## src/rtl/scan_decoder_pkg.sv

```systemverilog
// scan_decoder_pkg -- shared types and helpers for the scan decoder.
//   state_t : FSM state encoding (IDLE, DIRECT, SCAN).
//   onehot  : returns a vector with only bit idx set, or all-zero when idx is
//             outside the 2**w_bits output range. The result is ONEHOT_MAX bits
//             wide; callers cast it down to their own output width.
package scan_decoder_pkg;

   typedef enum logic [1:0] {
      IDLE   = 2'd0,
      DIRECT = 2'd1,
      SCAN   = 2'd2
   } state_t;

   // Widest select the helper supports.
   localparam int MAX_W_BITS = 8;
   localparam int ONEHOT_MAX = 2 ** MAX_W_BITS;

   function automatic logic [ONEHOT_MAX-1:0] onehot(input logic [MAX_W_BITS-1:0] idx,
                                                    input int unsigned           w_bits);
      logic [ONEHOT_MAX-1:0] r;
      r = '0;
      if (32'(idx) < (32'd1 << w_bits))
         r[idx] = 1'b1;
      return r;
   endfunction

endpackage

```

## src/rtl/scan_decoder_if.sv

```systemverilog
// scan_decoder_if -- select/enable inputs and decoded outputs of scan_decoder.
//   W    : direct select index            (master -> slave)
//   En   : enable, 0 forces outputs low   (master -> slave)
//   mode : 0 direct decode, 1 auto-scan   (master -> slave)
//   Y    : registered one-hot output      (slave -> master)
//   idx  : index currently driven on Y    (slave -> master)
//   wrap : one-cycle pulse on scan wrap   (slave -> master)
interface scan_decoder_if #(
   parameter int W_BITS = 3
);
   logic [W_BITS-1:0]      W;
   logic                   En;
   logic                   mode;
   logic [2**W_BITS-1:0]   Y;
   logic [W_BITS-1:0]      idx;
   logic                   wrap;

   modport master (output W, En, mode, input Y, idx, wrap);
   modport slave  (input W, En, mode, output Y, idx, wrap);
endinterface

```

## src/rtl/dwell_counter.sv

```systemverilog
// dwell_counter -- counts 0..DWELL-1 while en is high, then wraps to 0.
//   clk : rising-edge clock
//   rst : synchronous active-high reset, clears the count
//   clr : synchronous clear, clears the count
//   en  : advance the count this cycle (hold otherwise)
//   tc  : high when en is set and the count sits at DWELL-1, i.e. the
//         edge that returns the count to 0
module dwell_counter #(
   parameter int DWELL = 4
) (
   input  logic clk,
   input  logic rst,
   input  logic clr,
   input  logic en,
   output logic tc
);
   localparam int CW = (DWELL > 1) ? $clog2(DWELL) : 1;
   localparam logic [CW-1:0] LAST = CW'(DWELL - 1);

   logic [CW-1:0] cnt_p0;

   assign tc = en && (cnt_p0 == LAST);

   always_ff @(posedge clk) begin
      if (rst || clr)
         cnt_p0 <= '0;
      else if (en) begin
         if (cnt_p0 == LAST)
            cnt_p0 <= '0;
         else
            cnt_p0 <= cnt_p0 + 1'b1;
      end
   end
endmodule

```

## src/rtl/scan_decoder.sv

```systemverilog
// scan_decoder -- registered one-hot decoder with optional auto-scan.
//   clk : rising-edge clock
//   rst : synchronous active-high reset
//   bus : scan_decoder_if slave (W, En, mode in; Y, idx, wrap out)
// Parameters: W_BITS select width (Y is 2**W_BITS wide), DWELL cycles per
// scan position (1..65535).
// Build option: define SCAN_DECODER_SCAN_EN to compile in the SCAN state,
// the dwell counter and the wrap pulse. Without it, mode is ignored, the FSM
// only uses IDLE/DIRECT and wrap is tied low.
module scan_decoder
   import scan_decoder_pkg::*;
#(
   parameter int W_BITS = 3,
   parameter int DWELL  = 4
) (
   input  logic          clk,
   input  logic          rst,
   scan_decoder_if.slave bus
);
   localparam int OUT_W = 2 ** W_BITS;

   state_t              state_p0, ns;
   logic [W_BITS-1:0]   idx_p0, idx_n;
   logic [OUT_W-1:0]    y_p0, y_n;
   logic                wrap_p0, wrap_n;

`ifdef SCAN_DECODER_SCAN_EN
   logic                cnt_clr, cnt_en, cnt_tc;
   logic [W_BITS-1:0]   idx_inc;

   assign idx_inc = idx_p0 + 1'b1;

   dwell_counter #(.DWELL(DWELL)) u_dwell (
      .clk (clk),
      .rst (rst),
      .clr (cnt_clr),
      .en  (cnt_en),
      .tc  (cnt_tc)
   );
`else
   logic unused_mode;
   assign unused_mode = bus.mode;
`endif

   always_comb begin
      idx_n  = idx_p0;
      wrap_n = 1'b0;
      y_n    = '0;
`ifdef SCAN_DECODER_SCAN_EN
      cnt_clr = 1'b0;
      cnt_en  = 1'b0;
      ns = bus.En ? (bus.mode ? SCAN : DIRECT) : IDLE;
`else
      ns = bus.En ? DIRECT : IDLE;
`endif
      case (ns)
         DIRECT: idx_n = bus.W;
`ifdef SCAN_DECODER_SCAN_EN
         SCAN: begin
            if (state_p0 != SCAN) begin
               // Fresh entry (also after IDLE): restart from W with a full dwell.
               idx_n   = bus.W;
               cnt_clr = 1'b1;
            end else begin
               cnt_en = 1'b1;
               if (cnt_tc) begin
                  idx_n  = idx_inc;
                  wrap_n = (idx_inc == '0);
               end
            end
         end
`endif
         default: idx_n = idx_p0;   // IDLE: index frozen, outputs low
      endcase
      if (ns != IDLE)
         y_n = OUT_W'(onehot(MAX_W_BITS'(idx_n), W_BITS));
   end

   // Output register stage: every output comes from a flop.
   always_ff @(posedge clk) begin
      if (rst) begin
         state_p0 <= IDLE;
         idx_p0   <= '0;
         y_p0     <= '0;
         wrap_p0  <= 1'b0;
      end else begin
         state_p0 <= ns;
         idx_p0   <= idx_n;
         y_p0     <= y_n;
         wrap_p0  <= wrap_n;
      end
   end

   assign bus.Y    = y_p0;
   assign bus.idx  = idx_p0;
   assign bus.wrap = wrap_p0;
endmodule
```

## src/flat_wrapper.sv

```systemverilog
// flat-port wrapper written by rule: the top's interface ports become plain ports
module scan_decoder_flat import scan_decoder_pkg::*;
#(
   parameter int W_BITS = 3,
   parameter int DWELL  = 4
)
  (clk, rst, bus_W, bus_En, bus_mode, bus_Y, bus_idx, bus_wrap);
  scan_decoder_if #(.W_BITS(W_BITS)) bus_i ();
  input  logic clk;
  input  logic rst;
  input wire logic [$bits(bus_i.W)-1:0] bus_W;
  input wire logic [$bits(bus_i.En)-1:0] bus_En;
  input wire logic [$bits(bus_i.mode)-1:0] bus_mode;
  output wire logic [$bits(bus_i.Y)-1:0] bus_Y;
  output wire logic [$bits(bus_i.idx)-1:0] bus_idx;
  output wire logic [$bits(bus_i.wrap)-1:0] bus_wrap;
  assign bus_i.W = bus_W;
  assign bus_i.En = bus_En;
  assign bus_i.mode = bus_mode;
  assign bus_Y = bus_i.Y;
  assign bus_idx = bus_i.idx;
  assign bus_wrap = bus_i.wrap;
  scan_decoder #(.W_BITS(W_BITS), .DWELL(DWELL)) u_core (.clk(clk), .rst(rst), .bus(bus_i));
endmodule
```

## config.mk

```make
export PLATFORM = ihp-sg13g2
export DESIGN_NAME = scan_decoder_flat
export DESIGN_NICKNAME = d
export VERILOG_FILES = /design/src/rtl/scan_decoder_pkg.sv /design/src/rtl/scan_decoder_if.sv /design/src/rtl/dwell_counter.sv /design/src/rtl/scan_decoder.sv /design/src/flat_wrapper.sv
export SDC_FILE = /design/constraint.sdc
export NUM_CORES = 1
export LEC_CHECK = 0
export ABC_AREA = 1
export BUFFER_PORTS_ARGS = -buffer_cell sg13g2_buf_2
export CORE_AREA = 20 20 83 86
export DETAILED_ROUTE_END_ITERATION = 7
export DIE_AREA = 0 0 103 106
export PLACE_DENSITY = 0.42
export SYNTH_ARGS = -nofsm -noshare
export SYNTH_HDL_FRONTEND = slang
export SYNTH_SLANG_ARGS = --single-unit
```

## constraint.sdc

```tcl
create_clock -name clk -period 0.8 [get_ports clk]
set_input_delay 0.04 -clock clk [delete_from_list [all_inputs] [get_ports clk]]
set_output_delay 0.04 -clock clk [all_outputs]
set_load 0.01 [all_outputs]
```

==> results of run 1 <==
==> power by group <==
group	switching [mW]	internal, mW
logic	0.0528	0.0358
clock network	0.111	0.0787
registers	0.00505	0.756
total	0.169	0.871
==> Yosys cell counts <==
cell,count,area (µm²)
inv_1,5,27.22
nor2_2,4,43.55
nor2b_1,1,9.072
inv_2,2,14.52
buf_1,1,7.258
nand2b_2,1,14.52
dfrbpq_1,11,538.9
tielo,1,7.258
o21ai_1,1,9.072
tiehi,1,7.258
nor2b_2,1,12.70
nand2_2,9,97.98
nor2_1,6,43.55
inv_4,1,10.89
nand2_1,9,65.32
==> critical path, cell delays in order <==
cell and delay [ns]:
dlygate4sd3_1 0.36, buf_2 0.09, nand2b_2 0.13, nor2_2 0.07, nor2b_2 0.11
==> final timing paths <==
path / start / to / slack, ns
max: rst / u_core.bus.Y[0] / 0.04
min: bus_W[0] / u_core.bus.Y[5] / 0.07
max reg2reg: u_core.bus.idx[1] / u_core.bus.Y[5] / 0.19
min reg2reg: u_core.bus.idx[0] / u_core.bus.idx[0] / 0.32
==> stage by stage <==
step,cell area [µm²],instances,total power [mW],hold slack [ns]
floorplan,981.6,64,0.8286,0.09585
global placement,1119,79,0.8619,0.1863
detailed placement,1119,79,0.8624,0.1892
CTS,1152,83,1.050,0.001836
global route,1168,84,1.088,0.07625
finish,1168,84,1.040,0.07458
==> repair_timing <==
action	in CTS	in global routing
setup buffers	0	0
endpoints found under the hold margin	0	2
endpoints found under the setup margin	0	0
hold buffers	0	1
==> cell families (layout without fill, tap and decap cells) <==
| logic type | Yosys count | in the layout | synth area share (%) |
|---|---|---|---|
| buffers and inverters | 9 | 29 | 6.587 |
| and+or+nand+nor | 31 | 31 | 31.54 |
| other | 2 | 12 | 1.597 |
| DFF | 11 | 11 | 59.28 |
| AOI/OAI and AO/OA | 1 | 1 | 0.9980 |
==> routing by layer <==
metal   vias to the layer above  GRT usage [%]  wire [µm]
Metal1                      210              -          -
Metal2                      133          5.287        747
Metal3                        2          3.884        714
Metal4                        0              0         13
Metal5                        -              0          0
==> sequential cells by signal (all words and copies together) (netlist names) <==
name	cells
u_core.bus.idx	3
u_core.bus.Y	8
==> placed cells by master (no fill, tap or decap), types with 2 or more instances in the layout <==
cell,synthesis,final
buf_2,0,19
dfrbpq_1,11,11
inv_1,5,6
inv_2,2,2
nand2_1,9,9
nand2_2,9,9
nor2_1,6,6
nor2_2,4,4
tiehi,1,11
==> final cells by class <==
| type | instances | area [µm²] | share of cell area, % |
|---|---|---|---|
| Clock inverter | 1 | 5.443 | 0.4658 |
| Multi-Input combinational cell | 32 | 295.7 | 25.31 |
| Sequential cell | 11 | 538.9 | 46.12 |
| Timing Repair Buffer | 17 | 161.5 | 13.82 |
| Clock buffer | 3 | 27.22 | 2.329 |
| Inverter | 8 | 52.62 | 4.503 |
| Tie cell | 12 | 87.09 | 7.453 |
==> reports/qor.txt, run 1 <==
Lkg Pwr: 165.5 nW
dpl ws: 0.2074 ns
Residual DRC: 0
min Tclk post-route: 0.7578 ns
maximum vdd ir drop: 2.463 mV
Detailed Routing Iterations Pass 1: 3
register bit total from synthesis: 11
first-pass GRT wire length: 2.440 mm
sequential area share after synthesis: 59.28%
CTS Root Cell: buf_2
vias in the first global route: 399
GRT overflow: 0
total CTS buffers: 3
largest net degree at the start of global routing: 7
TritonCTS Sinks: 11
synthesized instance count: 54
Util after Layout: 30.96%
routability cong.: 0.4778
initial antenna violation count: 0
Clock Skew: 0.008356 ns
I/O pins: 19
Critical Path AT: 0.80 ns
Die X: 103 µm
vias: 345
final wirelength: 1.474 mm
Cell variety after synth: 15
share of layout cells above drive strength 1: 44.05%
# rows: 16
part of the cycle the worst path needs: 94.72%
final setup violation count: 0
cts repair resizes: 0
Fillers: 267
DRT antenna net count: 0
initial core utilization: 24.09%
synthesized area per cell: 16.83 µm²
Hold Crit Class: in -> reg
Worst Tran Pin Value: 0.08100 ns
Final Max Tran Viols: 0
FF-to-FF path depth: 5
total of max-cap violations: 0
CTS tree: built
n_taps: 0
Setup crit end kind: flip-flop
vias per cell: 4.107
setup TNS: 0 ns
Req. time, crit path: 0.84 ns
total core area: 3774 µm²
drt wl/cell: 17.55 µm
H-tree depth: 1
gr usage total: 2.244%
unrepaired setup endpoints after global routing: false
pwr dens: 890.0 nW/µm²
worst-skew pair later-pin latency: 0.16 ns
final-report hold violation count: 0
PortBufs: 16
status: finished clean
critical setup path kind: in -> reg
post-DP HPWL: 1.245 mm
Die H: 106 µm
CP Launch Type: input pin
Max Root-Sink Buffers: 2
Final WS setup: 0.04221 ns
NumNets Final: 92
worst-path fanout max: 4
1st-iter DRT viols: 33
clock slew at reported path FFs: 0.07 ns
Warnings, synthesis: 1
Die ar.: 10920 µm²
max-fanout violation count: 0
Mapped Area: 909.0 µm²
Hold Path Cell Cnt: 3
Slew HR: 96.77%
ANT cells: 0
f_max: 1320 MHz
area delta synth->final: 28.54%
(Power assumes the default switching activity.)
==> run 2, diff against run 1 <==
Settings changed: BUFFER_PORTS_ARGS -buffer_cell sg13g2_buf_2 to -buffer_cell sg13g2_buf_4.
==> run 2 against run 1 <==
Maximum frequency grew 0.70%; clock skew grew 0.0011 ns; core utilization grew 2.3 points; worst setup slack gained 0.0053 ns; clock power is essentially flat; register-to-register slack is essentially flat; wire length grew 0.81%; critical path type unchanged; critical endpoint is now u_core.bus.Y[3]; largest power group unchanged; highest routed layer is now Metal3.
==> reports/qor.txt, run 2 (same netlist as run 1, synthesis figures left out) <==
post-DP HPWL: 1.233 mm
first-pass GRT wire length: 2.635 mm
drt wl/cell: 17.69 µm
P_int: 882.5 µW
Tot Pwr: 1.056 mW
Sw Pwr: 173.6 µW
unrepaired setup endpoints after global routing: false
status: finished clean
combinational share of power: 9.6%
placed inst area: 1207 µm²
CTS tree: built
pwr dens: 841.2 nW/µm²
Worst Tran Pin Value: 0.07794 ns
Setup Buffers After CTS: 0
NumNets Final: 92
most frequent cells in the layout: 16 x buf_4, 11 x dfrbpq_1, 11 x tiehi, 9 x nand2_2, 9 x nand2_1
post-route design area: 1256 µm²
Critical Path AT: 0.79 ns
initial antenna violation count: 0
gr usage total: 2.341%
worst-path fanout max: 4
largest net degree at the start of global routing: 7
final-report hold violation count: 0
worst-skew pair later-pin latency: 0.17 ns
Final Max Tran Viols: 0
1st-iter DRT viols: 20
Residual DRC: 0
Die ar.: 10920 µm²
PortBufs: 16
CTS Root Cell: buf_2
critical setup path kind: in -> reg
Setup crit end kind: flip-flop
ANT cells: 0
Req. time, crit path: 0.84 ns
Lkg Pwr: 164.7 nW
Util after Layout: 33.27%
max-fanout violation count: 0
Detailed Routing Iterations Pass 1: 2
sw frac: 16.43%
total core area: 3774 µm²
Sequential Power Share: 72.1%
# rows: 16
DRT antenna net count: 0
vias: 335
min Tclk post-route: 0.7525 ns
Max Root-Sink Buffers: 2
worst path cell trace: dlygate4sd3_1, buf_4, nand2b_2, inv_2, nand2_2, nor2_1
Slew HR: 96.89%
initial core utilization: 24.09%
final wirelength: 1.486 mm
vias in the first global route: 435
routability cong.: 0.4778
total CTS buffers: 3
CP Launch Type: input pin
final setup violation count: 0
setup TNS: 0 ns
maximum vdd ir drop: 3.998 mV
number of flip-flops in the largest register: 8
I/O pins: 19
Clock power frac: 18.3%
Slowest cell on crit path: dlygate4sd3_1
clock slew at reported path FFs: 0.07 ns
H-tree depth: 1
Die X: 103 µm
commonest non-fill, non-tap cell in the layout: buf_4
vias per cell: 3.988
area delta synth->final: 38.12%
share of layout cells above drive strength 1: 44.05%
Worst path max stage delay: 0.36 ns
f_max: 1329 MHz
GRT overflow: 0
Clock Skew: 0.009484 ns
n_taps: 0
TritonCTS Sinks: 11
Die H: 106 µm
total of max-cap violations: 0
part of the cycle the worst path needs: 94.06%
Hold Crit Class: in -> reg
run 2: path summary, 6_finish.rpt:
check,start,to,slack [ns],cells past startpoint
worst max-delay path,rst,u_core.bus.Y[3],0.05,6
worst min-delay path,bus_W[0],u_core.bus.Y[5],0.06,3
worst max register to register,u_core.bus.idx[1],u_core.bus.Y[4],0.18,5
worst min register to register,u_core.bus.idx[0],u_core.bus.idx[0],0.32,2
run 2: area by class of cell:
cell class | count | area [µm²]
timing repair buffer | 17 | 248.6
multi-input combinational | 32 | 295.7
inverter | 8 | 52.62
clock inverter | 1 | 5.443
tie | 12 | 87.09
clock buffer | 3 | 27.22
sequential | 11 | 538.9
fill | 250 | 2518
run 2: metal layers:
metal	share of wire [%]	routed length [µm]	vias up	GRT usage, %
Metal1	-	-	212	-
Metal2	54	806	123	5.977
Metal5	0	0	-	0
Metal3	46	680	0	3.720
Metal4	0	0	0	0
run 2: worst max-delay path, delay by kind of cell:
family	cells	cell delay [ns]
and+or+nand+nor	3	0.27
buffers and inverters	3	0.48
run 2: what timing repair did:
| item | in CTS | in global routing |
|---|---|---|
| setup endpoints to repair | 0 | 0 |
| resized for setup | 0 | 0 |
| hold buffers | 1 | 0 |
| endpoints found under the hold margin | 1 | 0 |
run 2: per-stage QoR:
step / std cells / worst slack [ns] / hold slack (ns)
global placement: 79 / 0.2043 / 0.1855
finish: 84 / 0.04752 / 0.05574
floorplan: 64 / 0.2307 / 0.09585
global route: 84 / 0.003941 / 0.04957
CTS: 84 / 0.04572 / 0.05347
detailed placement: 79 / 0.2107 / 0.1841
run 2: power by group through the flow:
stage / sequential (mW) / combinational (mW) / clock (mW)
2_1_floorplan: 0.778 / 0.0504 / 0
3_3_place_gp: 0.776 / 0.0990 / 0
3_5_place_dp: 0.776 / 0.0989 / 0
4_1_cts: 0.761 / 0.103 / 0.206
5_1_grt: 0.760 / 0.115 / 0.224
6_report: 0.762 / 0.101 / 0.193
==> run 3, diff against run 2 <==
--- a/config.mk
+++ b/config.mk
@@ -10,2 +10,3 @@
 export CORE_AREA = 20 20 83 86
+export CTS_BUF_LIST = sg13g2_buf_16
 export DETAILED_ROUTE_END_ITERATION = 7
@@ -15,2 +16,3 @@
 export SYNTH_HDL_FRONTEND = slang
+export SYNTH_HIERARCHICAL = 1
 export SYNTH_SLANG_ARGS = --single-unit
==> constraint.sdc (replaced) <==
create_clock -name clk -period 0.8 [get_ports clk]
set_input_delay 0.2 -clock clk [delete_from_list [all_inputs] [get_ports clk]]
set_output_delay 0.2 -clock clk [all_outputs]
set_load 0.01 [all_outputs]
==> run 3 against run 2 <==
Hold slack better by 0.16 ns; sequential power rose by 1%; clock skew down 0.0091 ns; global-route usage decreased by 0.13 points; clock power increased to 3.7 times the previous value; maximum frequency grew 20%; core utilization increased by 2.5 points; total power increased by 50%; wire length barely moved.
==> reports/qor.txt, run 3 <==
CTS Root Cell: buf_16
worst-skew pair later-pin latency: 0.12 ns
critical setup path kind: reg -> out
sequential area share after synthesis: 59.05%
Worst path max stage delay: 0.20 ns
NumNets Final: 91
synth cell count leaders: 11 x dfrbpq_1, 10 x nand2_2, 8 x nand2_1, 6 x nor2_1, 5 x inv_1
number of flip-flops in the largest register: 8
pwr dens: 1175 nW/µm²
gr usage total: 2.206%
CP Launch Type: flip-flop
DRT antenna net count: 0
Hold Crit Class: in -> reg
count leader, synth: dfrbpq_1
Setup Buffers After CTS: 0
synthesized instance count: 54
Critical path buffers and inverters: 1
TritonCTS Sinks: 11
max-fanout violation count: 0
first-pass GRT wire length: 2.448 mm
Die H: 106 µm
status: finished clean
post-route design area: 1352 µm²
Critical Path AT: 0.43 ns
initial antenna violation count: 0
Warnings, synthesis: 4
total CTS buffers: 3
total core area: 3774 µm²
commonest non-fill, non-tap cell in the layout: buf_4
Die ar.: 10920 µm²
Tot Pwr: 1.588 mW
setup TNS: 0 ns
Util after Layout: 35.82%
synthesized area per cell: 16.90 µm²
drt wl/cell: 17.92 µm
maximum vdd ir drop: 5.568 mV
area share of the largest cell type after synthesis: 59.05%
largest net degree at the start of global routing: 7
CTS tree: built
post-DP HPWL: 1.260 mm
cell taking the most area after synthesis: dfrbpq_1
unrepaired setup endpoints after global routing: false
final-report hold violation count: 0
vias in the first global route: 391
area delta synth->final: 48.11%
Max Root-Sink Buffers: 2
ANT cells: 0
Post-synth top flop: dfrbpq_1
Detailed Routing Iterations Pass 1: 2
1st-iter DRT viols: 6
Slew HR: 97.01%
# hold bufs at CTS: 0
H-tree depth: 1
Mapped Area: 912.6 µm²
GRT overflow: 0
worst path cell trace: buf_4
PortBufs: 16
Slowest cell on crit path: dfrbpq_1
Die X: 103 µm
vias: 354
CP top delay family: flip-flops
Req. time, crit path: 0.60 ns
routability cong.: 0.4783
placed inst area: 1210 µm²
vias per cell: 4.265
n_taps: 0
# rows: 16
Final Max Tran Viols: 0
Lkg Pwr: 159.6 nW
worst-path fanout max: 3
part of the cycle the worst path needs: 78.16%
Clock Skew: 0.0003692 ns
register bit total from synthesis: 11
share of layout cells above drive strength 1: 45.78%
worst hold slack: 0.2197 ns
most frequent cells in the layout: 16 x buf_4, 11 x dfrbpq_1, 11 x tiehi, 10 x nand2_2, 8 x nand2_1
initial core utilization: 24.18%
total of max-cap violations: 0
cts repair resizes: 0
Synth area leaders: dfrbpq_1 59%, nand2_2 12%, nand2_1 6.4%, nor2_1 4.8%, nor2_2 4.8%
Worst Tran Pin Value: 0.07486 ns
Residual DRC: 0
final wirelength: 1.487 mm
Setup crit end kind: output port
clock slew at reported path FFs: 0.02 ns
min Tclk post-route: 0.6253 ns
Cell variety after synth: 15
I/O pins: 19
f_max: 1599 MHz
final setup violation count: 0
==> run 3: cell count changes after synthesis <==
cell | previous run | this run
nand2_2 | 9 | 10
nand2_1 | 9 | 8
==> run 3: layout make-up <==
cell class | instances | area, µm²
Clock buffer | 3 | 136.1
Clock inverter | 1 | 5.443
Fill cell | 252 | 2422
Inverter | 8 | 52.62
Multi-Input combinational cell | 32 | 299.4
Sequential cell | 11 | 538.9
Tie cell | 12 | 87.09
Timing Repair Buffer | 16 | 232.2
==> run 3: final timing paths <==
check                                    endpoint  slack (ns)  cells past startpoint               from
worst max-delay path                   bus_idx[1]        0.17                      1  u_core/bus.idx[1]
worst min-delay path            u_core/bus.idx[2]        0.22                      2                rst
worst max register to register    u_core/bus.Y[3]        0.20                      5  u_core/bus.idx[2]
worst min register to register  u_core/bus.idx[0]        0.31                      2  u_core/bus.idx[0]
==> run 3: layer usage <==
metal / global-route usage (%) / part of all wire [%] / up-vias / wire, µm
Metal3: 3.588 / 48 / 0 / 713
Metal5: 0 / 0 / - / 0
Metal1: - / - / 209 / -
Metal4: 0 / 0 / 0 / 0
Metal2: 5.517 / 52 / 145 / 774
==> run 3: power by group <==
part | switching, mW | internal [mW] | total [mW]
Sequential | 0.00535 | 0.765 | 0.770
Clock | 0.170 | 0.549 | 0.719
Combinational | 0.0536 | 0.0455 | 0.0992
==> run 3: cell families (layout without fill, tap and decap cells) <==
group | after synthesis | count (layout) | synth area share [%]
simple gates | 31 | 31 | 31.81
other cells | 2 | 12 | 1.590
buf+inv | 9 | 28 | 6.561
flops | 11 | 11 | 59.05
compound gates | 1 | 1 | 0.9940
==> run 3: per-stage QoR <==
step | worst slack (ns) | cells
CTS | 0.1627 | 83
detailed placement | 0.08994 | 79
global route | 0.1365 | 83
global placement | 0.09612 | 79
finish | 0.1747 | 83
floorplan | 0.2118 | 64
==> run 3: worst reg2reg max path, stage delays in order (launching register included) <==
cell and delay, ns:
dfrbpq_1 0.19, inv_1 0.05, nand2_2 0.05, nand2_2 0.05
nand2_1 0.08, nor2_1 0.06
